--- src/rtl/fetch_sequencer.sv ---
// rtl/fetch_sequencer.sv - two-phase instruction fetch/issue sequencer with call/return stack
module fetch_sequencer #(
    parameter logic [10:0] RESET_VECTOR = 11'h000,
    parameter int          STACK_DEPTH  = 8
) (
    input  logic        clk,
    input  logic        rst_n,
    output logic [10:0] Rom_addr_out,
    input  logic [13:0] Rom_data_in,
    output logic [13:0] ir_out,
    output logic        ir_valid,
    input  logic        ir_ready,
    input  logic        goto_en,
    input  logic        call_en,
    input  logic        ret_en,
    input  logic        skip_en,
    input  logic [10:0] target_in,
    output logic [10:0] pc_out,
    output logic        stack_ovf,
    output logic        stack_unf
);

    // SP counts 0..STACK_DEPTH inclusive, so it needs one more code than the depth.
    localparam int SPW   = $clog2(STACK_DEPTH + 1);
    localparam int SLOTS = 1 << SPW;
    localparam logic [SPW-1:0] SP_FULL = SPW'(STACK_DEPTH);

    localparam logic [0:0] S_FETCH = 1'b0;
    localparam logic [0:0] S_ISSUE = 1'b1;

    logic [0:0]     state_q, state_d;
    logic [10:0]    pc_q, pc_d;
    logic [13:0]    ir_q, ir_d;
    logic [10:0]    pcout_q, pcout_d;
    logic           valid_q, valid_d;
    logic [SPW-1:0] sp_q, sp_d;
    logic           ovf_q, ovf_d;
    logic           unf_q, unf_d;
    logic           push_en;

    // Slots above STACK_DEPTH-1 exist only so SP can index the array at full width;
    // they are never written or read.
    logic [10:0]    stack_q [SLOTS];
    logic [SPW-1:0] sp_m1;

    assign sp_m1        = sp_q - 1'b1;
    assign Rom_addr_out = pc_q;
    assign ir_out       = ir_q;
    assign pc_out       = pcout_q;
    assign ir_valid     = valid_q;
    assign stack_ovf    = ovf_q;
    assign stack_unf    = unf_q;

    // Next-state: fetch latches the ROM word; an accepted issue applies one flow action.
    always_comb begin
        state_d = state_q;
        pc_d    = pc_q;
        ir_d    = ir_q;
        pcout_d = pcout_q;
        valid_d = valid_q;
        sp_d    = sp_q;
        ovf_d   = ovf_q;
        unf_d   = unf_q;
        push_en = 1'b0;
        case (state_q)
            S_FETCH: begin
                ir_d    = Rom_data_in;
                pcout_d = pc_q;
                pc_d    = pc_q + 11'd1;
                valid_d = 1'b1;
                state_d = S_ISSUE;
            end
            S_ISSUE: begin
                if (valid_q && ir_ready) begin
                    valid_d = 1'b0;
                    state_d = S_FETCH;
                    if (ret_en) begin
                        if (sp_q != '0) begin
                            pc_d = stack_q[sp_m1];
                            sp_d = sp_m1;
                        end else begin
                            unf_d = 1'b1;
                        end
                    end else if (call_en) begin
                        // PC already points past the calling instruction: that is the return address.
                        if (sp_q != SP_FULL) begin
                            push_en = 1'b1;
                            sp_d    = sp_q + 1'b1;
                        end else begin
                            ovf_d = 1'b1;
                        end
                        pc_d = target_in;
                    end else if (goto_en) begin
                        pc_d = target_in;
                    end else if (skip_en) begin
                        pc_d = pc_q + 11'd1;
                    end
                end
            end
            default: state_d = S_FETCH;
        endcase
    end

    // Control and datapath registers with synchronous active-low reset.
    always_ff @(posedge clk) begin
        if (!rst_n) begin
            state_q <= S_FETCH;
            pc_q    <= RESET_VECTOR;
            ir_q    <= 14'h0;
            pcout_q <= RESET_VECTOR;
            valid_q <= 1'b0;
            sp_q    <= '0;
            ovf_q   <= 1'b0;
            unf_q   <= 1'b0;
        end else begin
            state_q <= state_d;
            pc_q    <= pc_d;
            ir_q    <= ir_d;
            pcout_q <= pcout_d;
            valid_q <= valid_d;
            sp_q    <= sp_d;
            ovf_q   <= ovf_d;
            unf_q   <= unf_d;
        end
    end

    // Return-address storage; contents are don't-care while SP is zero, so no reset.
    always_ff @(posedge clk) begin
        if (rst_n && push_en) begin
            stack_q[sp_q] <= pc_q;
        end
    end

endmodule
--- config.mk ---
export PLATFORM = asap7
export DESIGN_NAME = fetch_sequencer
export DESIGN_NICKNAME = d
export VERILOG_FILES = /design/src/rtl/fetch_sequencer.sv
export SDC_FILE = /design/constraint.sdc
export NUM_CORES = 1
export LEC_CHECK = 0
export ABC_AREA = 1
export ABC_CLOCK_PERIOD_IN_PS = 470
export BUFFER_PORTS_ARGS = -buffer_cell BUFx2_ASAP7_75t_R
export CAP_MARGIN = 25
export CORE_UTILIZATION = 30
export CORNER = TC
export CTS_CLUSTER_DIAMETER = 25
export DETAILED_ROUTE_END_ITERATION = 8
export GPL_ROUTABILITY_DRIVEN = 0
export SETUP_SLACK_MARGIN = 20.0
export SYNTH_ARGS = -nofsm -noshare
export SYNTH_HDL_FRONTEND = slang
export SYNTH_SLANG_ARGS = --single-unit
--- constraint.sdc ---
# times in ps, capacitances in fF
create_clock -name clk -period 470 [get_ports clk]
set_clock_uncertainty 10 [all_clocks]
set_input_delay 94 -clock clk [delete_from_list [all_inputs] [get_ports clk]]
set_output_delay 94 -clock clk [all_outputs]
set_load 2 [all_outputs]
Word-level counts from Yosys, hierarchy flattened
Memories as Yosys holds them, arrays and structs flattened.
Cells that the tools add are included.
W data, S select, Z words.
{"block": "word_totals", "ramBits": 176, "memories": 1, "latch_bits": 0, "input_bits": 32, "ff_bits": 44, "wordCells": 52, "romBits": 0}
{"name": "stack_q", "words": 16, "word_bits": 11, "rd": 1, "rd_clocked_by_memory_dff": 0, "write_ports": 1, "line_no": "43", "rtl": "logic [10:0] stack_q [SLOTS];"}
{"block": "classes", "order_cmp": 0, "n_mux": 22, "n_div": 0, "addsub": 3, "eq_ne": 5, "shift": 0, "n_reduce_logical": 9, "mul": 0, "bitwise_logic": 4}
{"cell": "$mux W11", "n": 6}
{"cell": "$pmux W11 S2", "n": 1}
{"cell": "$mux W4", "n": 4}
{"cell": "$add A11 B1 Y11 const B", "n": 1}
{"cell": "$reduce_and A5 Y1", "n": 2}
{"cell": "$mux W1", "n": 9}
{"cell": "$ne A5 B5 Y1 const B", "n": 1}
{"cell": "$add A4 B1 Y4 const B", "n": 1}
{"cell": "$ne A2 B1 Y1 const B", "n": 2}
{"cell": "$ne A4 B4 Y1 const B", "n": 1}
{"cell": "$not A1 Y1", "n": 4}
{"cell": "$pmux W1 S2", "n": 2}
{"cell": "$reduce_and A4 Y1", "n": 1}
{"cell": "$reduce_bool A2 Y1", "n": 2}
{"cell": "$reduce_bool A4 Y1", "n": 1}
{"cell": "$sub A4 B1 Y4 const B", "n": 1}
{"cell": "$ne A3 B2 Y1 const B", "n": 1}
{"cell": "$reduce_and A3 Y1", "n": 1}
{"cell": "$logic_and A1 B1 Y1", "n": 2}

Logic depth before layout (Yosys ltp)
Gate-level depths: netlist of the first run.
{"block": "depth", "word_depth": 9, "mapped_depth": 10, "depth_no_buf": 9}

Worst setup path before layout of the first run
Ideal clock, no wire load.
{"block": "synth_timing", "path_kind": "in2reg", "start": "in ir_ready", "end": "mem stack_q[10][10]", "path_slack_ps": 127.7, "required_ps": 439.7, "stages": 10, "n_path_buf": 2, "setup_ps": 20.3, "arrival_time_ps": 312.1, "path_cell_list": "INVx1 NOR2x2 NAND2x2 OR4x1 BUFx6f NOR2x2 INVx6 BUFx12f OR3x1 NAND2x2"}
{"block": "synth_via", "elab_chain_len": 6}
{"element": "start, declared", "line_no": "12", "rtl": "input logic ir_ready,"}
{"element": "$logic_and A1 B1 Y1", "line_no": "74", "rtl": "if (valid_q && ir_ready) begin"}
{"element": "$mux W1", "line_no": "74"}
{"element": "$mux W1", "line_no": "65", "rtl": "case (state_q)"}
{"element": "$logic_and A1 B1 Y1", "line_no": "129", "rtl": "if (rst_n && push_en) begin"}
{"element": "$mux W1", "line_no": "129"}
{"element": "$mux W1 (implied by the code)", "line_no": "130", "rtl": "stack_q[sp_q] <= pc_q;"}
{"element": "end, declared", "line_no": "43"}
No other way between the ends.

Worst setup path after layout of the first run
{"block": "layout_timing", "start": "reg sp_q[1]", "end": "mem stack_q[15][10]"}
{"block": "layout_via", "elab_chain_len": 9}
{"element": "start, declared", "line_no": "36", "rtl": "logic [SPW-1:0] sp_q, sp_d;"}
{"element": "start signal, assigned", "line_no": "121", "rtl": "sp_q <= sp_d;"}
{"element": "$ne A4 B4 Y1", "line_no": "86", "rtl": "if (sp_q != SP_FULL) begin"}
{"element": "$mux W1", "line_no": "86"}
{"element": "$mux W1", "line_no": "84", "rtl": "end else if (call_en) begin"}
{"element": "$mux W1", "line_no": "77", "rtl": "if (ret_en) begin"}
{"element": "$mux W1", "line_no": "74"}
{"element": "$mux W1", "line_no": "65"}
{"element": "$logic_and A1 B1 Y1", "line_no": "129"}
{"element": "$mux W1", "line_no": "129"}
{"element": "$mux W1 (implied by the code)", "line_no": "130"}
Parallel ways exist; a longest one is shown, timed or not.

==> flow_summary.yaml, run 1 <==
detailed_routing:
  wire_per_inst_um: 2.66
  drt-initial-drc-count: 292
  vias: 11700
  route.m4.wl_um: 321
  route.m3.wl_um: 1920
  firstDrtPassIters: 4
  drt_wl_total_um: 4030
  ant_nets: 0
  drt-m2-wl_um: 1710
  drc: 0
  vias_per_cell: 7.75
  top_layer: "M5"
cts:
  root_buffer: "BUFx8"
  cts_tree: "done"
  htreeDepth: 1
  insertion_delay_ps: 86
  ctsResizeCount: 0
  postCtsSetupBuffers: 0
  clkSlewWorstSetupHoldPaths_ps: 25
  cts_made_buffers: 14
  cts.hold.buffers_added: 0
  clock-sinks: 209
  cts_max_path_buffers: 3
worst_setup_path:
  crit_slowest_cell: "DFFHQNx2"
  crit_arrival_ps: 465
  criticalPathCategory: "reg2reg"
  crit_path_max_incr_delay_ps: 94
  worstPathRequired_ps: 529
  endpoint_kind: "flop"
  path_cells: "NOR2x1, INVx2, NOR2x2, NAND2x2, OA21x2"
  start_kind: "flop"
  critPathMaxFanout: 22
grt:
  grt-ovfl-total: 0
  grt_use_total: 0.0715
  grt_pass1_wl_um: 6080
  grt_max_degree: 45
  grt_pass1_vias: 10500
timing:
  timing.fmax_ghz: 2.46
  fin_hold_ws_ps: 19.2
  hold_violations: 0
  worstMarginPinSlew_ps: 266
  worst_slew_margin_rel: 0.168
  drv_slew: 0
  post-route-min-period_ps: 406
  post-route-period-util: 0.864
  rsz0062_at_grt: "no"
  final.setup.tns_ps: 0
  setup_violations: 0
min_path:
  hold_class: "in2reg"
floorplanning:
  ios: 71
  die_width_um: 25.7
  dieArea_sq_um: 660
  num_rows: 87
  start_util: 0.303
  die_y_um: 25.7
  core-area_sq_um: 556
synth:
  synth_common_cells: "DFFHQNx1, AO21x1, OR3x1, NAND2x1, INVx1"
  synth_top_area_frac: 0.362
  ys_ff_latch: 209
  synthesis.nets: 1355
  ys.flop_type: "DFFHQNx1"
  yosysMostFrequentCell: "DFFHQNx1"
  synth_area_leaders: "DFFHQNx1, AO21x1, OR3x1, NAND2x1, OA21x2"
  avgSynthCellArea_sq_um: 0.127
  syn_area_sq_um: 168
  synth.largest_area_cell: "DFFHQNx1"
  yosysSeqAreaShare: 0.362
  synth.distinct_cells: 34
  async_flop_share: 0
  yosys_warnings: 2
  synthCells: 1323
flow_run:
  max-cap-violations: 0
final_layout:
  final_cell_area_sq_um: 178
  antenna_cells: 0
  fillerInstances: 2527
  layout.nets: 1364
  utilization: 0.321
  drive_above_1_share: 0.231
  area_growth_pct: 6.00
placed_design:
  placed_area_sq_um: 172
  io_buffers: 70
  place_hpwl_um: 2590
power:
  leakage_nw: 173
  ir_drop_mv: 2.66
  power_density_nw_per_um2: 6500
status:
  status: "complete, no violations"
state kept, by name, indices dropped and copies added, names as in the netlist:
| signal | count |
|---|---|
| stack_ovf | 1 |
| stack_q | 165 |
| pc_out | 11 |
| stack_unf | 1 |
| Rom_addr_out | 11 |
| sp_q | 4 |
| ir_valid | 1 |
| state_q | 1 |
| ir_out | 14 |
final cells by class:
class | count | area [sq um] | area share
clock inverters | 2 | 0.467 | 0.00261
repair buffers | 112 | 8.78 | 0.0492
multi-input cells | 888 | 92.3 | 0.517
clock buffers | 22 | 5.92 | 0.0332
flip-flops and latches | 209 | 61.0 | 0.342
well taps | 174 | 5.07 | 0.0284
inverters | 107 | 4.91 | 0.0275
power by group:
group	total (W)	switching (W)	internal, W
Sequential	0.000555	0.00000828	0.000547
Clock	0.000470	0.000201	0.000269
Combinational	0.000136	0.0000820	0.0000536
Total	0.00116	0.000291	0.000869
critical path: cells and delay by family (launching register included):
family	cells	cell delay, ps
flip-flops	1	94
AO/OA/AOI/OAI	1	41
buffers and inverters	1	73
AND/OR/NAND/NOR	3	159
per-layer routing:
| layer | track usage | up-vias |
|---|---|---|
| M2 | 0.181 | 6586 |
| M5 | 0.0115 | 0 |
| M3 | 0.143 | 633 |
| M6 | 0 | 0 |
| M1 | - | 4442 |
| M4 | 0.0111 | 67 |
| M7 | 0 | - |
cells in the final DEF (no fill, tap or decap), types with 12 or more instances in the layout:
cell	count
DFFHQNx1	207
AO21x1	164
OR3x1	153
NAND2x1	141
INVx1	98
OA21x2	79
BUFx2	72
NOR2x1	71
AOI21x1	66
NAND2x2	47
BUFx3	42
NOR3x1	34
OAI21x1	31
OAI22x1	24
AOI22x1	20
OA22x2	13
BUFx16f	12
path summary, 6_finish.rpt:
check                           cells past startpoint               to      startpoint  slack [ps]
worst max-delay path                                5  stack_q[15][10]         sp_q[1]          64
worst min-delay path                                2        ir_out[6]  Rom_data_in[6]          19
worst max register to register                      5  stack_q[15][10]         sp_q[1]          64
worst min register to register                      2    stack_q[0][2]   stack_q[0][2]          54
through the flow:
stage | setup slack, ps | instances | power (W)
floorplan | 128 | 1323 | 0.000682
global placement | 52.8 | 1490 | 0.000708
detailed placement | 50.7 | 1490 | 0.000708
CTS | 70.0 | 1514 | 0.00116
global route | 53.3 | 1514 | 0.00118
finish | 63.8 | 1514 | 0.00116
kinds of logic (layout without fill, tap and decap cells):
group,after synthesis,after routing,share of synthesized area
buf+inv,226,243,0.0896
simple gates,475,475,0.283
flops,209,209,0.362
compound gates,404,404,0.256
xor+xnor,9,9,0.00858
Note: power is estimated with default switching activity, not from simulation.
==> run 2, diff against run 1 <==
--- a/config.mk
+++ b/config.mk
@@ -9,11 +9,13 @@
 export ABC_CLOCK_PERIOD_IN_PS = 470
 export BUFFER_PORTS_ARGS = -buffer_cell BUFx2_ASAP7_75t_R
 export CAP_MARGIN = 25
+export CORE_MARGIN = 1
 export CORE_UTILIZATION = 30
 export CORNER = TC
 export CTS_CLUSTER_DIAMETER = 25
 export DETAILED_ROUTE_END_ITERATION = 8
 export GPL_ROUTABILITY_DRIVEN = 0
+export GPL_TIMING_DRIVEN = 0
 export SETUP_SLACK_MARGIN = 20.0
 export SYNTH_ARGS = -nofsm -noshare
 export SYNTH_HDL_FRONTEND = slang
==> flow_summary.yaml, run 2 (synthesized netlist as in run 1, its figures left out) <==
timing:
  final.setup.worst_slack_ps: 105
  final.setup.tns_ps: 0
  drv_slew: 0
  post-route-min-period_ps: 365
  worstMarginPinSlew_ps: 118
  hold_violations: 0
  worst_slew_margin_rel: 0.630
  setup_violations: 0
  rsz0062_at_grt: "no"
  post-route-period-util: 0.776
  timing.fmax_ghz: 2.74
worst_setup_path:
  endpoint_kind: "flop"
  criticalPathCategory: "reg2reg"
  rrSetupSlack_ps: 105
  critPathBufInv: 2
  crit_start: "sp_q[3]"
  r2r_cells: 6
  crit_path_max_incr_delay_ps: 75
  crit_arrival_ps: 431
  critPathTopFamily: "simple AND/OR/NAND/NOR gates"
  cp_common_cell: "NOR2x1"
  critPathMaxFanout: 10
  start_kind: "flop"
  path_cells: "INVx1, NOR2x1, NAND2x1, NOR2x1, BUFx3, OA21x2"
  path_depth: 6
  r2r_start: "sp_q[3]"
  worstPathRequired_ps: 537
  crit_slowest_cell: "DFFHQNx1"
grt:
  grtUsagem2: 0.202
  grt_pass1_vias: 10900
  grt_use_m4: 0.0188
  grt_use_total: 0.0827
  grt_max_degree: 23
  grt.busiest_layer: "M2"
  grt_pass1_wl_um: 6760
  grt-ovfl-total: 0
  gr-usage-m3: 0.166
detailed_routing:
  wire_per_inst_um: 2.95
  vias: 12500
  drt-initial-drc-count: 236
  ant_nets: 0
  drc: 0
  drt_wl_total_um: 4680
  vias_per_cell: 7.90
  firstDrtPassIters: 4
power:
  ir_drop_mv: 2.71
  leakage_nw: 184
  power_density_nw_per_um2: 6320
cts:
  cts_made_buffers: 14
  cts_max_path_buffers: 3
  clock-sinks: 209
  htreeDepth: 1
  insertion_delay_ps: 84
  root_buffer: "BUFx8"
  clkSlewWorstSetupHoldPaths_ps: 18
  postCtsSetupBuffers: 0
  ctsResizeCount: 0
  cts.hold.buffers_added: 0
  cts_tree: "done"
final_layout:
  layout.nets: 1439
  antenna_cells: 0
  seq_area_sq_um: 60.9
  drive_above_1_share: 0.269
  mostFrequentLayoutCell: "DFFHQNx1"
  fillerInstances: 2539
  final_cell_mix: "DFFHQNx1, AO21x1, BUFx2"
  top_register: "stack_q"
  multi_input_area_sq_um: 92.3
  area_growth_pct: 9.55
  largest_reg_flops: 165
  stdcell_count: 1588
  utilization: 0.332
floorplanning:
  ios: 71
  num_rows: 87
  die_width_um: 25.7
  core-area_sq_um: 556
  start_util: 0.303
  die_y_um: 25.7
  dieArea_sq_um: 660
placed_design:
  io_buffers: 68
  dp_slack_ps: 56.4
  dp_cells: 1565
  place_hpwl_um: 3430
flow_run:
  max-cap-violations: 0
status:
  status: "complete, no violations"
min_path:
  min_path_cells: 2
  hold_class: "in2reg"
  min_from: "Rom_data_in[3]"
-- run 2: worst reg2reg max path, stage by stage, from the launching register on --
cell and delay [ps]:
DFFHQNx1 75, INVx1 41, NOR2x1 44, NAND2x1 56, NOR2x1 56, BUFx3 46, OA21x2 30
-- run 2: worst paths after layout --
path                   endpoint
setup / recovery  stack_q[7][1]
hold / removal        ir_out[3]
setup reg to reg  stack_q[7][1]
hold reg to reg   stack_q[5][6]
-- run 2: layout make-up --
type,count,share of cell area
multi-input combinational,888,0.501
sequential,209,0.331
buffer,119,0.0551
clock buffer,20,0.0313
tap,174,0.0275
timing repair buffer,68,0.0269
inverter,107,0.0266
clock inverter,3,0.00142
-- run 2: power breakdown --
group | leakage (nW) | internal, W | switching [W] | total, W
clock network | 9.35 | 0.000264 | 0.000201 | 0.000465
registers | 45.0 | 0.000547 | 0.00000732 | 0.000554
logic | 130 | 0.0000565 | 0.0000892 | 0.000146
-- run 2: metal layers --
| layer | up-vias | wire length [um] |
|---|---|---|
| M1 | 4591 | - |
| M2 | 7069 | 1900 |
| M3 | 785 | 2240 |
| M4 | 94 | 449 |
| M5 | 2 | 95 |
| M6 | 2 | 0 |
| M7 | - | 4 |
-- run 2: stage by stage --
step                hold WS [ps]  power, W  cell area (sq um)
floorplan                   52.0  0.000682                168
global placement            53.4  0.000716                178
detailed placement          54.0  0.000716                178
CTS                         20.2   0.00117                184
global route                18.9   0.00119                184
finish                      23.0   0.00117                184
==> run 3, diff against run 2 <==
--- a/config.mk
+++ b/config.mk
@@ -6,7 +6,7 @@
 export NUM_CORES = 1
 export LEC_CHECK = 0
 export ABC_AREA = 1
-export ABC_CLOCK_PERIOD_IN_PS = 470
+export ABC_CLOCK_PERIOD_IN_PS = 340
 export BUFFER_PORTS_ARGS = -buffer_cell BUFx2_ASAP7_75t_R
 export CAP_MARGIN = 25
 export CORE_MARGIN = 1
==> constraint.sdc (replaced) <==
# times in ps, capacitances in fF
create_clock -name clk -period 340 [get_ports clk]
set_clock_uncertainty 10 [all_clocks]
set_input_delay 68 -clock clk [delete_from_list [all_inputs] [get_ports clk]]
set_output_delay 68 -clock clk [all_outputs]
set_load 2 [all_outputs]
==> flow_summary.yaml, run 3 (synthesized netlist as in run 1, its figures left out) <==
final_layout:
  final_cell_mix: "DFFHQNx1, AO21x1, BUFx2"
  largest_reg_flops: 165
  mostFrequentLayoutCell: "DFFHQNx1"
  final_cell_area_sq_um: 191
  drive_above_1_share: 0.304
  top_register: "stack_q"
  layout.nets: 1487
  antenna_cells: 0
  area_growth_pct: 13.2
worst_setup_path:
  endpoint_kind: "flop"
  worstPathRequired_ps: 396
  crit_start: "ir_valid"
  start_kind: "flop"
  criticalPathCategory: "reg2reg"
  r2r_start: "ir_valid"
  critPathMaxFanout: 10
  crit_arrival_ps: 393
power:
  ir_drop_mv: 3.74
  power_w: 0.00162
  leakage_nw: 199
  power_density_nw_per_um2: 8490
floorplanning:
  core-area_sq_um: 556
  dieArea_sq_um: 660
  num_rows: 87
  ios: 71
  die_width_um: 25.7
  start_util: 0.303
  die_y_um: 25.7
detailed_routing:
  vias_per_cell: 7.83
  drt_wl_total_um: 4800
  route.m4.wl_um: 469
  firstDrtPassIters: 4
  ant_nets: 0
  drt-initial-drc-count: 215
  route.m3.wl_um: 2320
  drt-m2-wl_um: 1910
  wire_per_inst_um: 2.94
  vias: 12800
  drc: 0
min_path:
  hold_class: "in2reg"
  min_from: "Rom_data_in[3]"
placed_design:
  dp_slack_ps: -47.6
  placed_area_sq_um: 178
  place_hpwl_um: 3430
  io_buffers: 68
grt:
  grt_pass1_wl_um: 6900
  grt_pass1_vias: 11100
  grt_max_degree: 23
  grt-ovfl-total: 0
  grt_use_total: 0.0845
timing:
  rsz0062_at_grt: "yes"
  final.setup.tns_ps: 0
  final.setup.worst_slack_ps: 3.73
  setup_violations: 0
  hold_violations: 0
  post-route-period-util: 0.989
  worst_slew_margin_rel: 0.630
  timing.fmax_ghz: 2.97
  worstMarginPinSlew_ps: 118
  post-route-min-period_ps: 336
  drv_slew: 0
status:
  status: "complete, no violations"
cts:
  insertion_delay_ps: 83
  clock-sinks: 209
  cts_max_path_buffers: 3
  clkSlewWorstSetupHoldPaths_ps: 17
  cts_tree: "done"
  root_buffer: "BUFx8"
  htreeDepth: 1
  cts_made_buffers: 14
flow_run:
  max-cap-violations: 0
[run 3: cell count changes in the layout (fill, tap and decap cells not counted), moves of 4 or more]
| cell | previous run | this run |
|---|---|---|
| BUFx3 | 14 | 46 |
| BUFx6f | 6 | 21 |
| INVx1 | 98 | 91 |
| NOR2x1 | 71 | 66 |
| NOR2x2 | 5 | 10 |
| BUFx2 | 161 | 157 |
[run 3: final cells by class]
type | instances | area [sq um]
Clock inverter | 3 | 0.262
Clock buffer | 20 | 5.77
Sequential cell | 209 | 60.9
Fill cell | 2576 | 365
Inverter | 107 | 5.10
Multi-Input combinational cell | 888 | 92.8
Tap cell | 174 | 5.07
Timing Repair Buffer | 115 | 9.54
Timing Repair inverter | 1 | 0.117
Buffer | 119 | 11.0
[run 3: repair_timing]
item | 4_1_cts | 5_1_grt
gates resized for setup | 53 | 26
cloned | 7 | 1
pin swaps | 2 | 7
endpoints found under the setup margin | 169 | 165
setup buffers | 15 | 11
endpoints found under the hold margin | 14 | 0
hold buffers | 14 | 0
[run 3: power breakdown]
| part | total (W) | internal [W] | leakage (nW) | switching, W |
|---|---|---|---|---|
| logic | 0.000210 | 0.0000833 | 145 | 0.000126 |
| registers | 0.000767 | 0.000756 | 45.0 | 0.0000102 |
| clock network | 0.000641 | 0.000365 | 9.35 | 0.000276 |
| total | 0.00162 | 0.00120 | 199 | 0.000413 |
[run 3: path summary, 6_finish.rpt]
kind         depth (start not counted)  slack (ps)            end
max reg2reg                          9           4  stack_q[6][9]
min reg2reg                          2          54  stack_q[5][7]
max                                  9           4  stack_q[6][9]
min                                  3          14      ir_out[3]
[run 3: metrics by stage]
step           cells  hold WS, ps  utilization
6_report        1636         14.2        0.343
4_1_cts         1624         10.9        0.340
3_5_place_dp    1565         54.0        0.321
3_3_place_gp    1565         53.4        0.321
5_1_grt         1636         10.3        0.343
2_1_floorplan   1323         52.0            -
[run 3: layer usage]
metal | global-route usage | part of all wire
M7 | 0 | 0
M6 | 0 | 0
M5 | 0.0148 | 0.022
M4 | 0.0196 | 0.098
M3 | 0.170 | 0.48
M2 | 0.205 | 0.40
[run 3: worst max-delay path, cell delays in order (launching register included)]
cell      delay [ps]
DFFHQNx1          62
NOR2x2            21
NAND2x2           12
OR4x1             50
BUFx6f            32
NOR2x2            23
INVx6             22
BUFx12f           27
OR3x1             33
NAND2x2           12
